This design was run with modified .lib files in place of the original ASAP7 PDK's. Gate delays, capacitances and power were changed (see the excerpt below), so these are not the results of the original ASAP7. The PDK's .lef, .gds and wire RC files are unchanged.

--- src/rtl/key_conditioner.sv ---
// key_conditioner: per-key 2-flop sync, debounce and press/release pulses; auto-repeat when KEY_CONDITIONER_REPEAT_EN is defined
module key_conditioner #(
  parameter int NKEYS           = 3,
  parameter int DEBOUNCE_CYCLES = 1_000_000,
  parameter int REPEAT_DELAY    = 25_000_000,
  parameter int REPEAT_PERIOD   = 5_000_000
) (
  input  logic             clk,
  input  logic             sclr,
  input  logic [NKEYS-1:0] key_n,
  output logic [NKEYS-1:0] key_level,
  output logic [NKEYS-1:0] key_press,
  output logic [NKEYS-1:0] key_release
);
  localparam int CW = $clog2(DEBOUNCE_CYCLES + 1);
  if (NKEYS < 1 || DEBOUNCE_CYCLES < 2 || REPEAT_DELAY < 2 || REPEAT_PERIOD < 2)
    $error("key_conditioner: parameter out of range");
  logic [NKEYS-1:0] s1, sync, lvl, acc, fire;
  logic [CW-1:0] cnt [NKEYS];
  // two-flop synchronizer, inverted so 1 means pressed
  always_ff @(posedge clk)
    if (sclr) begin
      s1   <= '0;
      sync <= '0;
    end else begin
      s1   <= ~key_n;
      sync <= s1;
    end
  // acceptance: sync has disagreed with the level for DEBOUNCE_CYCLES samples
  always_comb
    for (int i = 0; i < NKEYS; i++)
      acc[i] = sync[i] != lvl[i] && cnt[i] == CW'(DEBOUNCE_CYCLES - 1);
  // debounce counters restart on any agreement, so bounces never accumulate
  always_ff @(posedge clk)
    for (int i = 0; i < NKEYS; i++)
      cnt[i] <= sclr || sync[i] == lvl[i] || acc[i] ? '0 : cnt[i] + 1'b1;
  // internal debounced level, one cycle ahead of the registered output
  always_ff @(posedge clk)
    lvl <= sclr ? '0 : lvl ^ acc;
`ifdef KEY_CONDITIONER_REPEAT_EN
  localparam int RM = REPEAT_DELAY > REPEAT_PERIOD ? REPEAT_DELAY : REPEAT_PERIOD;
  localparam int RW = $clog2(RM + 1);
  logic [RW-1:0] rcnt [NKEYS];
  logic [NKEYS-1:0] rep;
  // first repeat waits REPEAT_DELAY after the press pulse, later ones REPEAT_PERIOD
  always_comb
    for (int i = 0; i < NKEYS; i++)
      fire[i] = key_level[i] && rcnt[i] == (rep[i] ? RW'(REPEAT_PERIOD - 1) : RW'(REPEAT_DELAY - 1));
  // repeat counters run only while the key is held and accepted
  always_ff @(posedge clk)
    for (int i = 0; i < NKEYS; i++) begin
      rcnt[i] <= sclr || !key_level[i] || !lvl[i] || fire[i] ? '0 : rcnt[i] + 1'b1;
      rep[i]  <= sclr || !key_level[i] || !lvl[i] ? 1'b0 : rep[i] | fire[i];
    end
`else
  assign fire = '0;
`endif
  // registered outputs; press and release are edges of the internal level
  always_ff @(posedge clk)
    if (sclr) begin
      key_level   <= '0;
      key_press   <= '0;
      key_release <= '0;
    end else begin
      key_level   <= lvl;
      key_press   <= lvl & (~key_level | fire);
      key_release <= ~lvl & key_level;
    end
endmodule

--- config.mk ---
export PLATFORM = asap7
export DESIGN_NAME = key_conditioner
export DESIGN_NICKNAME = d
export VERILOG_FILES = /design/src/rtl/key_conditioner.sv
export SDC_FILE = /design/constraint.sdc
export NUM_CORES = 1
export LEC_CHECK = 0
export BC_NLDM_LIB_FILES = /design/modified/asap7sc7p5t_AO_RVT_FF_nldm_211120.lib /design/modified/asap7sc7p5t_INVBUF_RVT_FF_nldm_220122.lib /design/modified/asap7sc7p5t_OA_RVT_FF_nldm_211120.lib /design/modified/asap7sc7p5t_SIMPLE_RVT_FF_nldm_211120.lib /design/modified/asap7sc7p5t_SEQ_RVT_FF_nldm_220123.lib
export BUFFER_PORTS_ARGS = -buffer_cell BUFx4_ASAP7_75t_R
export CORE_MARGIN = 2
export CORE_UTILIZATION = 57
export CORNER = BC
export CTS_BUF_LIST = BUFx4_ASAP7_75t_R BUFx8_ASAP7_75t_R
export DETAILED_ROUTE_END_ITERATION = 12
export PLACE_DENSITY = 0.83
export SETUP_SLACK_MARGIN = 15.0
export SLEW_MARGIN = 10
export SYNTH_ARGS = -nofsm -noshare
export SYNTH_HDL_FRONTEND = slang
export SYNTH_SLANG_ARGS = --single-unit
export TNS_END_PERCENT = 100
--- constraint.sdc ---
# times in ps, capacitances in fF
create_clock -name clk -period 230 [get_ports clk]
set_input_delay 0 -clock clk [delete_from_list [all_inputs] [get_ports clk]]
set_output_delay 0 -clock clk [all_outputs]
set_load 2 [all_outputs]
--- asap7_excerpts/config.mk ---
# Excerpt of asap7/config.mk
# The design's config.mk overrides what is set with ?=.
export DONT_USE_CELLS          = *x1p*_ASAP7* *xp*_ASAP7*
export DONT_USE_CELLS          += SDF* ICG*
export PLACE_DENSITY ?= 0.60
export MIN_ROUTING_LAYER       ?= M2
export MIN_CLK_ROUTING_LAYER   ?= M4
export MAX_ROUTING_LAYER       ?= M7
--- asap7_excerpts/tech.lef ---
# Excerpt of asap7/lef/asap7_tech_1x_201209.lef
LAYER M2
  TYPE ROUTING ;
  DIRECTION HORIZONTAL ;
  WIDTH 0.018 ;
  PITCH 0.045 0.036 ;
END M2
LAYER M3
  TYPE ROUTING ;
  DIRECTION VERTICAL ;
  PITCH 0.036 ;
  WIDTH 0.018 ;
END M3
LAYER M4
  TYPE ROUTING ;
  DIRECTION HORIZONTAL ;
  PITCH 0.048 ;
  WIDTH 0.024 ;
END M4
LAYER M5
  TYPE ROUTING ;
  DIRECTION VERTICAL ;
  PITCH 0.048 ;
  WIDTH 0.024 ;
END M5
LAYER M6
  TYPE ROUTING ;
  DIRECTION HORIZONTAL ;
  PITCH 0.064 ;
  WIDTH 0.032 ;
END M6
LAYER M7
  TYPE ROUTING ;
  DIRECTION VERTICAL ;
  PITCH 0.064 ;
  WIDTH 0.032 ;
  TYPE ROUTING ;
  DIRECTION VERTICAL ;
END M7
# Excerpt of asap7/lef/asap7sc7p5t_28_R_1x_220121a.lef
SITE asap7sc7p5t
  CLASS CORE ;
  SIZE 0.054 BY 0.270 ;
END asap7sc7p5t
--- asap7_excerpts/setRC.tcl ---
# Excerpt of asap7/setRC.tcl
# Resistance in kohm and capacitance in fF, per um of wire. Final timing uses extracted values instead.
set_layer_rc -layer M2 -resistance 4.62311E-02 -capacitance 1.84542E-01
set_layer_rc -layer M3 -resistance 3.63251E-02 -capacitance 1.53955E-01
set_layer_rc -layer M4 -resistance 2.03083E-02 -capacitance 1.89434E-01
set_layer_rc -layer M5 -resistance 1.93005E-02 -capacitance 1.71593E-01
set_layer_rc -layer M6 -resistance 1.18619E-02 -capacitance 1.76146E-01
set_layer_rc -layer M7 -resistance 1.25311E-02 -capacitance 1.47030E-01
set_wire_rc -signal -resistance 3.23151E-02 -capacitance 1.73323E-01
set_wire_rc -clock -resistance 5.13971E-02 -capacitance 1.44549E-01
--- asap7_excerpts/modified/cells.lib ---
/* modified .lib (not the original values) */
/* An excerpt, not the whole library; the values are the modified ones that the flow read. Cells:
   for some kinds of gate, the type with the most total area after synthesis of run 1. Some cells of
   the worst setup path after synthesis of run 1 are included. Some of that path's arcs have their
   delay table, with only the index points near the path's slews and loads. Of an arc's conditions,
   only those that set its delay on the path are kept. Further tables are examples, with their first
   few index points only. All files have the units and conditions of the first. Other cells,
   attributes and tables are omitted. */
/* /design/modified/asap7sc7p5t_AO_RVT_FF_nldm_211120.lib (modified) */
library (asap7sc7p5t_AO_RVT_FF_nldm_211120) {
  delay_model : table_lookup;
  capacitive_load_unit (1,ff);
  leakage_power_unit : "1pW";
  time_unit : "1ps";
  voltage_unit : "1V";
  input_threshold_pct_fall : 50;
  input_threshold_pct_rise : 50;
  nom_voltage : 0.77;
  output_threshold_pct_fall : 50;
  output_threshold_pct_rise : 50;
  slew_lower_threshold_pct_fall : 10;
  slew_lower_threshold_pct_rise : 10;
  slew_upper_threshold_pct_fall : 90;
  slew_upper_threshold_pct_rise : 90;
  lu_table_template (delay_template_7x7_x1) {
    variable_1 : input_net_transition;
    variable_2 : total_output_net_capacitance;
  }
  cell (AO31x2_ASAP7_75t_R) {
    area : 0.23328;
    leakage_power () {
      value : 340.159;
    }
    pin (Y) {
      direction : output;
      function : "(A1 * A2 * A3) + (B)";
      timing () {
        related_pin : "A1";
        timing_sense : positive_unate;
        timing_type : combinational;
        cell_rise (delay_template_7x7_x1) {
          index_1 ("5, 10");
          index_2 ("1.44, 2.88");
          values ( \
            "13.3671, 15.5881", \
            "14.5824, 16.8038" \
          );
        }
      }
    }
    pin (A1) {
      direction : input;
      capacitance : 1.63233;
      rise_capacitance : 1.61072;
      fall_capacitance : 1.63233;
    }
    pin (A2) {
      direction : input;
      capacitance : 1.52812;
      rise_capacitance : 1.52812;
      fall_capacitance : 1.52596;
    }
    pin (A3) {
      direction : input;
      capacitance : 1.51483;
      rise_capacitance : 1.51483;
      fall_capacitance : 1.51276;
    }
    pin (B) {
      direction : input;
      capacitance : 1.31468;
      rise_capacitance : 1.31468;
      fall_capacitance : 1.31378;
    }
  }
}
/* /design/modified/asap7sc7p5t_INVBUF_RVT_FF_nldm_220122.lib (modified) */
library (asap7sc7p5t_INVBUF_RVT_FF_nldm_211120) {
  lu_table_template (delay_template_7x7_x1) {
    variable_1 : input_net_transition;
    variable_2 : total_output_net_capacitance;
  }
  cell (BUFx2_ASAP7_75t_R) {
    area : 0.0729;
    leakage_power () {
      value : 179.176;
    }
    pin (Y) {
      direction : output;
      function : "A";
    }
    pin (A) {
      direction : input;
      capacitance : 0.582812;
      rise_capacitance : 0.582812;
      fall_capacitance : 0.582473;
    }
  }
  cell (BUFx6f_ASAP7_75t_R) {
    area : 0.1458;
    pin (Y) {
      direction : output;
      function : "A";
      timing () {
        related_pin : "A";
        timing_sense : positive_unate;
        timing_type : combinational;
        cell_fall (delay_template_7x7_x1) {
          index_1 ("10, 20");
          index_2 ("5.76, 11.52, 23.04");
          values ( \
            "17.5314, 20.7616, 26.4386", \
            "21.1591, 24.3301, 30.0039" \
          );
        }
      }
    }
    pin (A) {
      direction : input;
      capacitance : 1.34649;
      rise_capacitance : 1.34649;
      fall_capacitance : 1.34292;
    }
  }
  cell (INVx1_ASAP7_75t_R) {
    area : 0.04374;
    leakage_power () {
      value : 62.2969;
    }
    pin (Y) {
      direction : output;
      function : "!A";
      timing () {
        related_pin : "A";
        timing_sense : negative_unate;
        timing_type : combinational;
        cell_rise (delay_template_7x7_x1) {
          index_1 ("5, 10, 20");
          index_2 ("0.72, 1.44");
          values ( \
            "5.97175, 8.24243", \
            "7.67116, 10.176", \
            "10.0762, 13.4033" \
          );
        }
      }
    }
    pin (A) {
      direction : input;
      capacitance : 0.820459;
      rise_capacitance : 0.820414;
      fall_capacitance : 0.820459;
    }
  }
}
/* /design/modified/asap7sc7p5t_OA_RVT_FF_nldm_211120.lib (modified) */
library (asap7sc7p5t_OA_RVT_FF_nldm_211120) {
  lu_table_template (delay_template_7x7_x1) {
    variable_1 : input_net_transition;
    variable_2 : total_output_net_capacitance;
  }
  power_lut_template (power_template_7x7_x1) {
    variable_1 : input_transition_time;
    variable_2 : total_output_net_capacitance;
  }
  cell (OA211x2_ASAP7_75t_R) {
    area : 0.11664;
    pin (Y) {
      direction : output;
      function : "(A1 * B * C) + (A2 * B * C)";
      timing () {
        related_pin : "C";
        timing_sense : positive_unate;
        timing_type : combinational;
        when : "(A1 * A2 * B)";
        cell_fall (delay_template_7x7_x1) {
          index_1 ("10, 20");
          index_2 ("1.44, 2.88");
          values ( \
            "29.8174, 32.8518", \
            "33.2294, 36.2689" \
          );
        }
      }
    }
    pin (A1) {
      direction : input;
      capacitance : 0.741397;
      rise_capacitance : 0.735195;
      fall_capacitance : 0.741397;
    }
    pin (A2) {
      direction : input;
      capacitance : 0.781474;
      rise_capacitance : 0.780992;
      fall_capacitance : 0.781474;
    }
    pin (B) {
      direction : input;
      capacitance : 0.598713;
      rise_capacitance : 0.598713;
      fall_capacitance : 0.589499;
    }
    pin (C) {
      direction : input;
      capacitance : 0.612748;
      rise_capacitance : 0.612748;
      fall_capacitance : 0.601625;
    }
  }
  cell (OAI21x1_ASAP7_75t_R) {
    area : 0.11664;
    leakage_power () {
      value : 177.655;
    }
    pin (Y) {
      direction : output;
      function : "(!A1 * !A2) + (!B)";
      internal_power () {
        related_pin : "B";
        when : "(!A1 * A2)";
        rise_power (power_template_7x7_x1) {
          index_1 ("5, 10");
          index_2 ("0.72, 1.44");
          values ( \
            "0.313832, 0.3199", \
            "0.306561, 0.310223" \
          );
        }
      }
    }
    pin (A1) {
      direction : input;
      capacitance : 1.69772;
      rise_capacitance : 1.69772;
      fall_capacitance : 1.67814;
    }
    pin (A2) {
      direction : input;
      capacitance : 1.47812;
      rise_capacitance : 1.47633;
      fall_capacitance : 1.47812;
    }
    pin (B) {
      direction : input;
      capacitance : 1.88908;
      rise_capacitance : 1.88823;
      fall_capacitance : 1.88908;
    }
  }
}
/* /design/modified/asap7sc7p5t_SIMPLE_RVT_FF_nldm_211120.lib (modified) */
library (asap7sc7p5t_SIMPLE_RVT_FF_nldm_250407) {
  lu_table_template (delay_template_7x7) {
    variable_1 : input_net_transition;
    variable_2 : total_output_net_capacitance;
  }
  power_lut_template (power_template_7x7) {
    variable_1 : input_transition_time;
    variable_2 : total_output_net_capacitance;
  }
  cell (AND3x1_ASAP7_75t_R) {
    area : 0.08748;
    cell_leakage_power : 97.3683;
    leakage_power () {
      value : 97.3683;
    }
    pin (Y) {
      direction : output;
      function : "(A * B * C)";
      timing () {
        related_pin : "A";
        timing_sense : positive_unate;
        timing_type : combinational;
        cell_rise (delay_template_7x7) {
          index_1 ("5, 10");
          index_2 ("0.72, 1.44, 2.88");
          values ( \
            "11.7051, 13.6075, 16.8559", \
            "12.6383, 14.5301, 17.7735" \
          );
        }
      }
      internal_power () {
        related_pin : "C";
        rise_power (power_template_7x7) {
          index_1 ("5, 10, 20");
          index_2 ("0.72, 1.44");
          values ( \
            "0.264351, 0.27153", \
            "0.256556, 0.263658", \
            "0.249324, 0.25397" \
          );
        }
      }
    }
    pin (A) {
      direction : input;
      capacitance : 0.875451;
      rise_capacitance : 0.874245;
      fall_capacitance : 0.875451;
    }
    pin (B) {
      direction : input;
      capacitance : 0.820679;
      rise_capacitance : 0.820679;
      fall_capacitance : 0.80571;
    }
    pin (C) {
      direction : input;
      capacitance : 0.864859;
      rise_capacitance : 0.864859;
      fall_capacitance : 0.848861;
    }
  }
  cell (NAND2x1_ASAP7_75t_R) {
    area : 0.08748;
    cell_leakage_power : 174.524;
    leakage_power () {
      value : 174.524;
    }
    pin (Y) {
      direction : output;
      function : "(!A) + (!B)";
      timing () {
        related_pin : "A";
        timing_sense : negative_unate;
        timing_type : combinational;
        cell_rise (delay_template_7x7) {
          index_1 ("5, 10, 20");
          index_2 ("0.72, 1.44, 2.88");
          values ( \
            "7.98759, 10.0499, 14.0588", \
            "9.6758, 11.7504, 15.7866", \
            "12.6631, 15.1316, 19.3269" \
          );
        }
      }
    }
    pin (A) {
      direction : input;
      capacitance : 0.960292;
      rise_capacitance : 0.960292;
      fall_capacitance : 0.930326;
    }
    pin (B) {
      direction : input;
      capacitance : 0.961689;
      rise_capacitance : 0.960257;
      fall_capacitance : 0.961689;
    }
  }
  cell (NOR2x1_ASAP7_75t_R) {
    area : 0.08748;
    cell_leakage_power : 100.462;
    leakage_power () {
      value : 100.462;
    }
    pin (Y) {
      direction : output;
      function : "(!A * !B)";
      timing () {
        related_pin : "A";
        timing_sense : negative_unate;
        timing_type : combinational;
        cell_rise (delay_template_7x7) {
          index_1 ("5, 10");
          index_2 ("0.72, 1.44");
          values ( \
            "4.87375, 6.23068", \
            "5.74918, 7.14942" \
          );
        }
      }
    }
    pin (A) {
      direction : input;
      capacitance : 1.1657;
      rise_capacitance : 1.12644;
      fall_capacitance : 1.1657;
    }
    pin (B) {
      direction : input;
      capacitance : 1.18148;
      rise_capacitance : 1.18148;
      fall_capacitance : 1.17939;
    }
  }
  cell (OR4x1_ASAP7_75t_R) {
    area : 0.10206;
    cell_leakage_power : 119.508;
    leakage_power () {
      value : 119.508;
    }
    pin (Y) {
      direction : output;
      function : "(A) + (B) + (C) + (D)";
    }
    pin (A) {
      direction : input;
      capacitance : 0.814593;
      rise_capacitance : 0.814593;
      fall_capacitance : 0.812671;
    }
    pin (B) {
      direction : input;
      capacitance : 0.76092;
      rise_capacitance : 0.746659;
      fall_capacitance : 0.76092;
    }
    pin (C) {
      direction : input;
      capacitance : 0.759294;
      rise_capacitance : 0.743586;
      fall_capacitance : 0.759294;
    }
    pin (D) {
      direction : input;
      capacitance : 0.781749;
      rise_capacitance : 0.764671;
      fall_capacitance : 0.781749;
    }
  }
  cell (OR5x1_ASAP7_75t_R) {
    area : 0.11664;
    pin (Y) {
      direction : output;
      function : "(A) + (B) + (C) + (D) + (E)";
      timing () {
        related_pin : "A";
        timing_sense : positive_unate;
        timing_type : combinational;
        cell_fall (delay_template_7x7) {
          index_1 ("20, 40, 80");
          index_2 ("0.72, 1.44");
          values ( \
            "28.0466, 31.1959", \
            "32.9918, 36.1977", \
            "40.4203, 43.5325" \
          );
        }
      }
      timing () {
        related_pin : "C";
        timing_sense : positive_unate;
        timing_type : combinational;
        cell_fall (delay_template_7x7) {
          index_1 ("10, 20");
          index_2 ("1.44, 2.88, 5.76, 11.52");
          values ( \
            "33.5191, 38.6193, 47.0297, 61.6131", \
            "35.2931, 40.3909, 48.8025, 63.3916" \
          );
        }
      }
    }
    pin (A) {
      direction : input;
      capacitance : 0.703502;
      rise_capacitance : 0.703502;
      fall_capacitance : 0.701141;
    }
    pin (B) {
      direction : input;
      capacitance : 0.647873;
      rise_capacitance : 0.633744;
      fall_capacitance : 0.647873;
    }
    pin (C) {
      direction : input;
      capacitance : 0.645388;
      rise_capacitance : 0.630573;
      fall_capacitance : 0.645388;
    }
    pin (D) {
      direction : input;
      capacitance : 0.645891;
      rise_capacitance : 0.629926;
      fall_capacitance : 0.645891;
    }
    pin (E) {
      direction : input;
      capacitance : 0.696445;
      rise_capacitance : 0.679463;
      fall_capacitance : 0.696445;
    }
  }
  cell (XOR2x2_ASAP7_75t_R) {
    area : 0.16038;
    cell_leakage_power : 435.307;
    leakage_power () {
      value : 435.307;
    }
    pin (Y) {
      direction : output;
      function : "(A * !B) + (!A * B)";
      timing () {
        related_pin : "A";
        timing_sense : non_unate;
        timing_type : combinational;
        cell_rise (delay_template_7x7) {
          index_1 ("5, 10");
          index_2 ("1.44, 2.88, 5.76");
          values ( \
            "16.4296, 18.2684, 21.3985", \
            "17.4733, 19.315, 22.4444" \
          );
        }
      }
    }
    pin (A) {
      direction : input;
      capacitance : 1.08545;
      rise_capacitance : 1.0014;
      fall_capacitance : 1.08545;
    }
    pin (B) {
      direction : input;
      capacitance : 1.1791;
      rise_capacitance : 1.1791;
      fall_capacitance : 1.17197;
    }
  }
}
/* /design/modified/asap7sc7p5t_SEQ_RVT_FF_nldm_220123.lib (modified) */
library (asap7sc7p5t_SEQ_RVT_FF_nldm_220123) {
  lu_table_template (delay_template_7x7) {
    variable_1 : input_net_transition;
    variable_2 : total_output_net_capacitance;
  }
  power_lut_template (passive_power_template_7x1) {
    variable_1 : input_transition_time;
  }
  cell (DFFHQNx1_ASAP7_75t_R) {
    area : 0.2916;
    leakage_power () {
      value : 247.145;
    }
    pin (QN) {
      direction : output;
      function : "IQN";
      timing () {
        related_pin : "CLK";
        timing_sense : non_unate;
        timing_type : rising_edge;
        cell_fall (delay_template_7x7) {
          index_1 ("5, 10, 20");
          index_2 ("2.88, 5.76, 11.52");
          values ( \
            "40.3185, 48.9127, 63.247", \
            "41.8021, 50.3954, 64.7154", \
            "44.4308, 53.0268, 67.3762" \
          );
        }
      }
    }
    pin (CLK) {
      direction : input;
      capacitance : 0.490689;
      rise_capacitance : 0.486402;
      fall_capacitance : 0.490689;
      internal_power () {
        when : "(!D * !QN)";
        fall_power (passive_power_template_7x1) {
          index_1 ("5, 10");
          values ( \
            "0.532855, 0.528554" \
          );
        }
      }
    }
    pin (D) {
      direction : input;
      capacitance : 0.584069;
      rise_capacitance : 0.584069;
      fall_capacitance : 0.582101;
    }
    ff (IQN,IQNN) {
      clocked_on : "CLK";
      next_state : "!D";
    }
  }
}
The following results are with the modified .lib, not the original.
* Word-level counts from Yosys, hierarchy flattened *
Memories as Yosys holds them, arrays and structs flattened.
Cells that the tools add are included.
Widths: inputs -> output; s select.

cells by class
  $add $sub $neg = 3
  $mul = 0
  div/mod/pow operators = 0
  order comparisons = 0
  eq/ne operators = 9
  shifts and indexed selects = 0
  muxes and demuxes = 3
  bitwise logic cells = 6
  reductions and logical operators = 9

operators with widths
  operator               count
  $add 20x1->20 const B  3
  $eq 20x20->1 const B   3
  $mux 20                3
  $not 3->3              3
  $and 3x3->3            2
  $logic_or 1x1->1       6
  $eq 1x1->1             3
  $logic_and 1x1->1      3
  $ne 1x1->1             3
  $xor 3x3->3            1

storage, ports and cells
  flip-flop bits (word level) = 18
  bits in latches = 0
  RAM bits = 60
  bits in read-only memories = 0
  input port bits = 5
  logic and storage cells = 37
  memories kept = 1

memories
  memory  words  bits a word  rd ports  clocked after Yosys merged registers in  write ports  RTL line  RTL
  cnt     3      20           3         0                                        3            19        logic [CW-1:0] cnt [NKEYS];

* Logic depth before layout (Yosys ltp) *
Gate-level depths: netlist of run 1.
An unclocked memory read counts as a cell.

  depth after elaboration = 5
  gate-level depth with buffers = 7

* Least setup slack after synthesis of run 1 *
OpenSTA, ideal clock, no wires.

  kind = reg-to-reg
  start = memory cnt[0][20] (netlist name)
  end = memory cnt[0][37] (netlist name)
  library setup time = 10.1 ps
  data arrival time = 216.2 ps
  setup slack = 3.7 ps
  cell stages (with the launch flop) = 7
  buffers on the path = 2
  clock period less this slack = 226.3 ps
  path through = DFFHQNx1 OR5x1 BUFx6f OR5x1 OA31x2 BUFx6f OA211x2

RTL lines
  item                RTL line
  start: declaration  19

* Cells and area after synthesis of run 1, for the excerpt's cell types *
instances and area
  library cell                   count  total area (um^2)
  DFFHQNx1                       78     22.745
  OAI21x1                        25     2.916
  AND3x1                         26     2.274
  OR4x1                          18     1.837
  OR5x1                          15     1.750
  NAND2x1                        17     1.487
  INVx1                          32     1.400
  OA211x2                        12     1.400
  NOR2x1                         15     1.312
  XOR2x2                         8      1.283
  BUFx2                          16     1.166
  AO31x2                         3      0.700
  BUFx6f                         2      0.292
  types not in the excerpt (14)  93     9.958
  total                          360    50.520

* Cell delays on the worst setup path before layout of run 1 *
OpenSTA, ideal clock, no wires.

start of the path
  kind = reg-to-reg
  launch clock arrival = 0.0 ps

arc by arc
  library cell  timing arc  edge in and out  input transition (ps)  fanout  load (fF)  arc delay (ps)
  DFFHQNx1      CLK to QN   rise to fall     0.0                    5       5.15       45.6
  OR5x1         A to Y      fall to fall     34.3                   1       1.34       34.3
  BUFx6f        A to Y      fall to fall     14.9                   8       7.11       20.1
  OR5x1         C to Y      fall to fall     11.3                   3       3.63       41.0
  OA31x2        A1 to Y     fall to fall     25.9                   5       3.75       25.3
  BUFx6f        A to Y      fall to fall     16.0                   10      8.20       21.1
  OA211x2       C to Y      fall to fall     12.4                   1       0.58       28.8

at the end point
  data arrival time = 216.2 ps
  data required time = 219.9 ps
  setup slack = 3.7 ps

The following results are with the modified .lib, not the original.
==> impl_metrics.sql, run 1 <==
INSERT INTO impl_metrics (metric_group, metric, value, unit) VALUES
('outcome', 'status', 'completed', ''),
('global_routing', 'grt_pass1_wl', '1310', 'microns'),
('pwr', 'total_power', '0.000639', 'W'),
('critical_path', 'startpoint_kind_of_the_worst_setup_timing_path', 'flop', ''),
('clock_tree', 'cts_made_buffers', '9', ''),
('clock_tree', 'cts_post_setup_buffers_inserted', '0', ''),
('job', 'max_cap_viol_count', '0', ''),
('routing', 'vias', '3211', ''),
('min_path', 'hold_path_class', 'input pin to flop', ''),
('routing', 'viasPerCell', '6.82', ''),
('clock_tree', 'cts.clk_slew.worst_paths', '20', 'ps'),
('critical_path', 'rr_startpoint', 'cnt[0][17]$_SDFF_PP0_', ''),
('clock_tree', 'clk_path_buf_depth', '2', ''),
('routing', 'drt_first_iter_violations', '93', ''),
('clock_tree', 'htree_levels', '3', ''),
('sta', 'fin_setup_tns', '0', 'ps'),
('critical_path', 'worst-endpoint-required', '286', 'ps'),
('sta', 'rsz0062_at_grt', 'false', ''),
('sta', 'worstMarginPinSlew', '104', 'ps'),
('pwr', 'static_power_due_to_leakage', '63.5', 'nW'),
('layout', 'drive_gt1_frac', '0.323', ''),
('synth', 'post_synth_num_cell_types', '27', ''),
('routing', 'totalWireLength', '758', 'microns'),
('synth', 'ys_ff_latch', '78', ''),
('placed_design', 'detailed_placement_wirelength_estimate', '546', 'microns'),
('synth', 'synth.cell_area', '50.5', 'sq um'),
('critical_path', 'timing.reg2reg.worst_path_depth', '5', ''),
('sta', 'finClkSkew', '3.65', 'ps'),
('global_routing', 'grt_overflow_total', '0', ''),
('pwr', 'peakVddDrop', '4.21', 'mV'),
('floorplanning', 'die-height', '13.4', 'microns'),
('clock_tree', 'cts_sinks', '78', ''),
('critical_path', 'worst_path_max_delay_cell', 'DFFHQNx1', ''),
('synth', 'synth.yosys.seq_area_share', '0.450', ''),
('floorplanning', 'starting_density', '0.589', ''),
('global_routing', 'first_global_vias', '3051', ''),
('global_routing', 'maximum_number_of_pins_on_one_net_before_global_route_repair', '15', ''),
('clock_tree', 'tritoncts_clock_tree', 'done', ''),
('layout', 'final_cell_count_no_fill', '471', ''),
('floorplanning', 'fp.coreArea', '85.8', 'sq um'),
('layout', 'antenna_cells_inserted', '0', ''),
('critical_path', 'crit_path_start', 'cnt[0][17]$_SDFF_PP0_', ''),
('synth', 'synth.avg_cell_area', '0.140', 'sq um'),
('routing', 'route.m4.wl', '43', 'microns'),
('clock_tree', 'clk_latency', '56', 'ps'),
('routing', 'wl_cell', '1.61', 'microns'),
('layout', 'mostFrequentLayoutCell', 'DFFHQNx1', ''),
('sta', 'worst_slew_margin_rel', '0.675', ''),
('sta', 'achievable-frequency', '4.75', 'GHz'),
('floorplanning', 'floorplan.die_area', '180', 'sq um'),
('synth', 'yosys_warnings', '2', ''),
('sta', 'final-max-slew-violation-count', '0', ''),
('routing', 'drc', '0', ''),
('routing', 'dr_wl_m3', '376', 'microns'),
('critical_path', 'critical_path.max_stage_delay', '47', 'ps'),
('critical_path', 'endpoint_kind', 'flop', ''),
('clock_tree', 'cts-root-buf', 'BUFx4', ''),
('sta', 'tmin_final', '210', 'ps'),
('layout', 'final_cell_mix', '77 x DFFHQNx1, 32 x INVx1, 26 x AND3x1', ''),
('sta', 'finalCritPeriodShare', '0.915', ''),
('global_routing', 'grt_util_all_layers', '0.0527', ''),
('placed_design', 'portBuffers', '13', ''),
('sta', 'timing.final.setup_violations', '0', ''),
('critical_path', 'worst_path_fanout_max', '10', ''),
('sta', 'final.hold.worst_slack', '7.60', 'ps'),
('critical_path', 'timing.setup.critical_path_class', 'flop to flop', ''),
('critical_path', 'r2r_slack', '20', 'ps'),
('synth', 'mappedNetlistNets', '365', ''),
('pwr', 'p_per_area', '11300', 'mW/mm^2'),
('placed_design', 'numPlacedInstances', '439', ''),
('critical_path', 'crit_path_end', 'cnt[0][1]$_SDFF_PP0_', '');
[routing by layer]
layer  vias up  share of wire  GRT usage
M1        1344              -          -
M2        1739           0.42      0.120
M3         112           0.50      0.105
M4          16          0.057     0.0139
M5           0          0.021     0.0167
M6           0              0          0
M7           -              0          0
[layout make-up]
class | instances | area [sq um] | area share
clock inverter | 6 | 0.394 | 0.00698
multi-input combinational | 228 | 24.6 | 0.435
timing repair buffer | 49 | 4.30 | 0.0762
inverter | 32 | 1.40 | 0.0248
sequential | 78 | 22.8 | 0.403
clock buffer | 10 | 1.02 | 0.0181
tap | 68 | 1.98 | 0.0351
[sequential cells by signal, summed over array words and instances (netlist names)]
signal       cells
lvl              3
s1               3
cnt             60
key_release      3
key_level        3
sync             3
key_press        3
[worst min-delay path by stage]
stage	startpoint	to	slack, ps	depth (start not counted)
2_1_floorplan	key_n[0]	s1[0]$_SDFF_PP0_	-5	1
3_3_place_gp	key_n[1]	s1[1]$_SDFF_PP0_	14	2
3_5_place_dp	key_n[1]	s1[1]$_SDFF_PP0_	14	2
4_1_cts	sclr	key_release[0]$_SDFF_PP0_	5	5
5_1_grt	sclr	key_release[0]$_SDFF_PP0_	8	5
6_report	sclr	key_release[0]$_SDFF_PP0_	8	5
[cells in the mapped netlist]
| cell | instances | area, sq um |
|---|---|---|
| AOI211x1 | 1 | 0.175 |
| DFFHQNx1 | 78 | 22.7 |
| OR3x4 | 1 | 0.131 |
| AO31x2 | 3 | 0.700 |
| XOR2x2 | 8 | 1.28 |
| NAND2x1 | 17 | 1.49 |
| BUFx2 | 16 | 1.17 |
| OR3x1 | 20 | 1.75 |
| OR4x1 | 18 | 1.84 |
| AND2x2 | 15 | 1.31 |
| NAND3x1 | 1 | 0.160 |
| XNOR2x2 | 6 | 0.962 |
| AND5x1 | 3 | 0.350 |
| OR5x1 | 15 | 1.75 |
| INVx1 | 32 | 1.40 |
| NOR2x1 | 15 | 1.31 |
| BUFx3 | 4 | 0.350 |
| BUFx6f | 2 | 0.292 |
| AO21x1 | 2 | 0.175 |
| OA211x2 | 12 | 1.40 |
| OR2x2 | 13 | 1.14 |
| AND3x1 | 26 | 2.27 |
| AND4x1 | 13 | 1.33 |
| OA21x2 | 4 | 0.408 |
| OAI21x1 | 25 | 2.92 |
| NOR3x1 | 8 | 1.28 |
| OA31x2 | 2 | 0.437 |
[worst max-delay path, delay by kind of cell (launching register included)]
| family | cells | cell delay (ps) |
|---|---|---|
| flops | 1 | 47 |
| simple gates | 3 | 98 |
| compound gates | 1 | 32 |
| buf+inv | 1 | 30 |
[logic make-up after synthesis]
| kind of cell | synth area share |
|---|---|
| DFF | 0.450 |
| buffers and inverters | 0.0635 |
| xor gates and xnor gates | 0.0444 |
| AOI/OAI and AO/OA | 0.123 |
| and+or+nand+nor | 0.319 |
[where the power goes]
group	leakage, nW	switching, W	internal, W
Sequential	21.1	0.00000140	0.000372
Clock	2.04	0.000176	0.0000701
Combinational	40.4	0.0000121	0.00000776
[per-stage QoR]
| stage | setup WS [ps] | util | area, sq um |
|---|---|---|---|
| final | 19.6 | 0.658 | 56.4 |
| after global routing | 17.0 | 0.658 | 56.4 |
| after CTS | 22.6 | 0.658 | 56.4 |
| after detailed placement | 21.7 | 0.628 | 53.8 |
| after global placement | 24.7 | 0.628 | 53.8 |
| after floorplan | 9.85 | - | 50.6 |
[what timing repair did]
item	4_1_cts	5_1_grt
hold buffers	16	0
resized for setup	0	0
hold endpoints to repair	16	0
Power figures use the tool's default switching activity.
==> run 2: changes to the inputs <==
--- a/config.mk
+++ b/config.mk
@@ -7,8 +7,10 @@
 export LEC_CHECK = 0
 export BC_NLDM_LIB_FILES = /design/modified/asap7sc7p5t_AO_RVT_FF_nldm_211120.lib /design/modified/asap7sc7p5t_INVBUF_RVT_FF_nldm_220122.lib /design/modified/asap7sc7p5t_OA_RVT_FF_nldm_211120.lib /design/modified/asap7sc7p5t_SIMPLE_RVT_FF_nldm_211120.lib /design/modified/asap7sc7p5t_SEQ_RVT_FF_nldm_220123.lib
 export BUFFER_PORTS_ARGS = -buffer_cell BUFx4_ASAP7_75t_R
+export CELL_PAD_IN_SITES_DETAIL_PLACEMENT = 2
+export CELL_PAD_IN_SITES_GLOBAL_PLACEMENT = 2
 export CORE_MARGIN = 2
-export CORE_UTILIZATION = 57
+export CORE_UTILIZATION = 39
 export CORNER = BC
 export CTS_BUF_LIST = BUFx4_ASAP7_75t_R BUFx8_ASAP7_75t_R
 export DETAILED_ROUTE_END_ITERATION = 12
The following results are with the modified .lib, not the original.
==> impl_metrics.sql, run 2 (synthesis gave the netlist of run 1 again) <==
INSERT INTO impl_metrics (metric_group, metric, value, unit) VALUES
('outcome', 'status', 'completed', ''),
('sta', 'final-max-slew-violation-count', '0', ''),
('routing', 'number_of_antenna_violating_nets_in_the_routed_design', '0', ''),
('routing', 'drt_first_iter_violations', '53', ''),
('global_routing', 'maximum_number_of_pins_on_one_net_before_global_route_repair', '15', ''),
('floorplanning', 'fp.coreArea', '125', 'sq um'),
('pwr', 'switching_power', '0.000197', 'W'),
('job', 'max_cap_viol_count', '0', ''),
('critical_path', 'startpoint_kind_of_the_worst_setup_timing_path', 'flop', ''),
('sta', 'worst_slew_margin_rel', '0.669', ''),
('sta', 'number_of_hold_violations_in_the_final_report', '0', ''),
('routing', 'wl_cell', '1.92', 'microns'),
('layout', 'final_util', '0.453', ''),
('pwr', 'netSwitchingFraction', '0.302', ''),
('pwr', 'clock_power_share', '0.398', ''),
('routing', 'vias', '3261', ''),
('sta', 'finClkSkew', '3.15', 'ps'),
('sta', 'finalCritPeriodShare', '0.911', ''),
('critical_path', 'timing.critical_path.arrival', '256', 'ps'),
('layout', 'antenna_cells_inserted', '0', ''),
('pwr', 'p_comb_frac', '0.030', ''),
('sta', 'timing.final.setup_violations', '0', ''),
('routing', 'drt_pass1_iterations', '4', ''),
('clock_tree', 'cts.clk_slew.worst_paths', '22', 'ps'),
('sta', 'achievable-frequency', '4.77', 'GHz'),
('min_path', 'hold_path_class', 'input pin to flop', ''),
('layout', 'drive_gt1_frac', '0.319', ''),
('floorplanning', 'die-height', '15.4', 'microns'),
('layout', 'final_cell_mix', '77 x DFFHQNx1, 32 x INVx1, 26 x AND3x1', ''),
('floorplanning', 'io_pins', '14', ''),
('sta', 'worstMarginPinSlew', '106', 'ps'),
('pwr', 'internal_power', '0.000455', 'W'),
('routing', 'totalWireLength', '927', 'microns'),
('pwr', 'p_per_area', '11500', 'mW/mm^2'),
('critical_path', 'timing.setup.critical_path_class', 'flop to flop', ''),
('clock_tree', 'clk_path_buf_depth', '2', ''),
('sta', 'fin_worst_setup_slack', '20.6', 'ps'),
('pwr', 'static_power_due_to_leakage', '62.6', 'nW'),
('sta', 'tmin_final', '209', 'ps'),
('global_routing', 'first_global_vias', '3373', ''),
('global_routing', 'grt_overflow_total', '0', ''),
('placed_design', 'preCtsSetupSlack', '20.6', 'ps'),
('clock_tree', 'cts_made_buffers', '9', ''),
('global_routing', 'grt_pass1_wl', '1550', 'microns'),
('pwr', 'seqPwrFrac', '0.572', ''),
('global_routing', 'grt_util_all_layers', '0.0506', ''),
('layout', 'mostFrequentLayoutCell', 'DFFHQNx1', ''),
('clock_tree', 'post_cts_resize_count', '0', ''),
('placed_design', 'detailed_placement_wirelength_estimate', '672', 'microns'),
('placed_design', 'place_congestion', '0.553', ''),
('placed_design', 'portBuffers', '13', ''),
('routing', 'viasPerCell', '6.75', ''),
('layout', 'regMostFlops', 'cnt', ''),
('clock_tree', 'clk_latency', '56', 'ps'),
('pwr', 'peakVddDrop', '5.26', 'mV'),
('floorplanning', 'std_cell_rows', '41', ''),
('floorplanning', 'starting_density', '0.404', ''),
('sta', 'rsz0062_at_grt', 'false', ''),
('critical_path', 'endpoint_kind', 'flop', ''),
('layout', 'largest_register_ffs', '60', ''),
('critical_path', 'worst-endpoint-required', '277', 'ps'),
('routing', 'drc', '0', ''),
('clock_tree', 'cts-root-buf', 'BUFx4', ''),
('layout', 'area_growth_syn_to_layout', '12.1', '%'),
('floorplanning', 'floorplan.die_area', '237', 'sq um'),
('floorplanning', 'die_width', '15.4', 'microns'),
('sta', 'fin_setup_tns', '0', 'ps'),
('clock_tree', 'cts_sinks', '78', ''),
('clock_tree', 'htree_levels', '3', ''),
('critical_path', 'worst_path_fanout_max', '10', ''),
('layout', 'nets', '401', ''),
('clock_tree', 'tritoncts_clock_tree', 'done', '');
run 2: routing by layer:
| layer | GRT usage | routed length [microns] |
|---|---|---|
| M7 | 0 | 0 |
| M6 | 0 | 0 |
| M5 | 0.0187 | 22 |
| M4 | 0.0135 | 35 |
| M3 | 0.103 | 457 |
| M2 | 0.110 | 411 |
run 2: worst paths after layout:
kind,from,endpoint,slack [ps],cells after the start
setup / recovery,cnt[0][41]$_SDFF_PP0_,cnt[0][58]$_SDFF_PP0_,21,4
hold / removal,key_n[1],s1[1]$_SDFF_PP0_,9,6
setup reg to reg,cnt[0][41]$_SDFF_PP0_,cnt[0][58]$_SDFF_PP0_,21,4
hold reg to reg,s1[0]$_SDFF_PP0_,sync[0]$_SDFF_PP0_,29,1
run 2: final cells by class:
cell class	instances	area, sq um
flip-flops and latches	78	22.8
multi-input cells	228	24.6
inverters	32	1.40
clock inverters	5	0.350
clock buffers	11	1.12
well taps	82	2.39
repair buffers	47	4.07
fillers	767	68.3
run 2: metrics by stage:
stage | hold WS (ps) | instances | instance area [sq um] | total power (W)
after global routing | 6.75 | 483 | 56.7 | 0.000672
after floorplan | -5.03 | 360 | 50.6 | 0.000401
after CTS | 6.97 | 482 | 56.6 | 0.000656
after detailed placement | 14.8 | 450 | 53.9 | 0.000405
after global placement | 14.0 | 450 | 53.9 | 0.000404
final | 9.47 | 483 | 56.7 | 0.000653
run 2: worst max-delay path, stage by stage (launching register included):
cell and delay, ps:
DFFHQNx1 49, OR5x1 60, OR3x1 52, OA21x2 27, AOI211x1 9
run 2: timing repair:
action / 4_1_cts / 5_1_grt
hold buffers: 16 / 0
endpoints found under the hold margin: 19 / 0
endpoints found under the setup margin: 0 / 4
setup buffers: 0 / 1
run 2: power groups by stage:
stage	Combinational (W)	Sequential, W	Clock (W)
after floorplan	0.0000119	0.000389	0
after global placement	0.0000155	0.000389	0
after detailed placement	0.0000158	0.000389	0
after CTS	0.0000200	0.000374	0.000262
after global routing	0.0000209	0.000374	0.000278
final	0.0000198	0.000373	0.000260
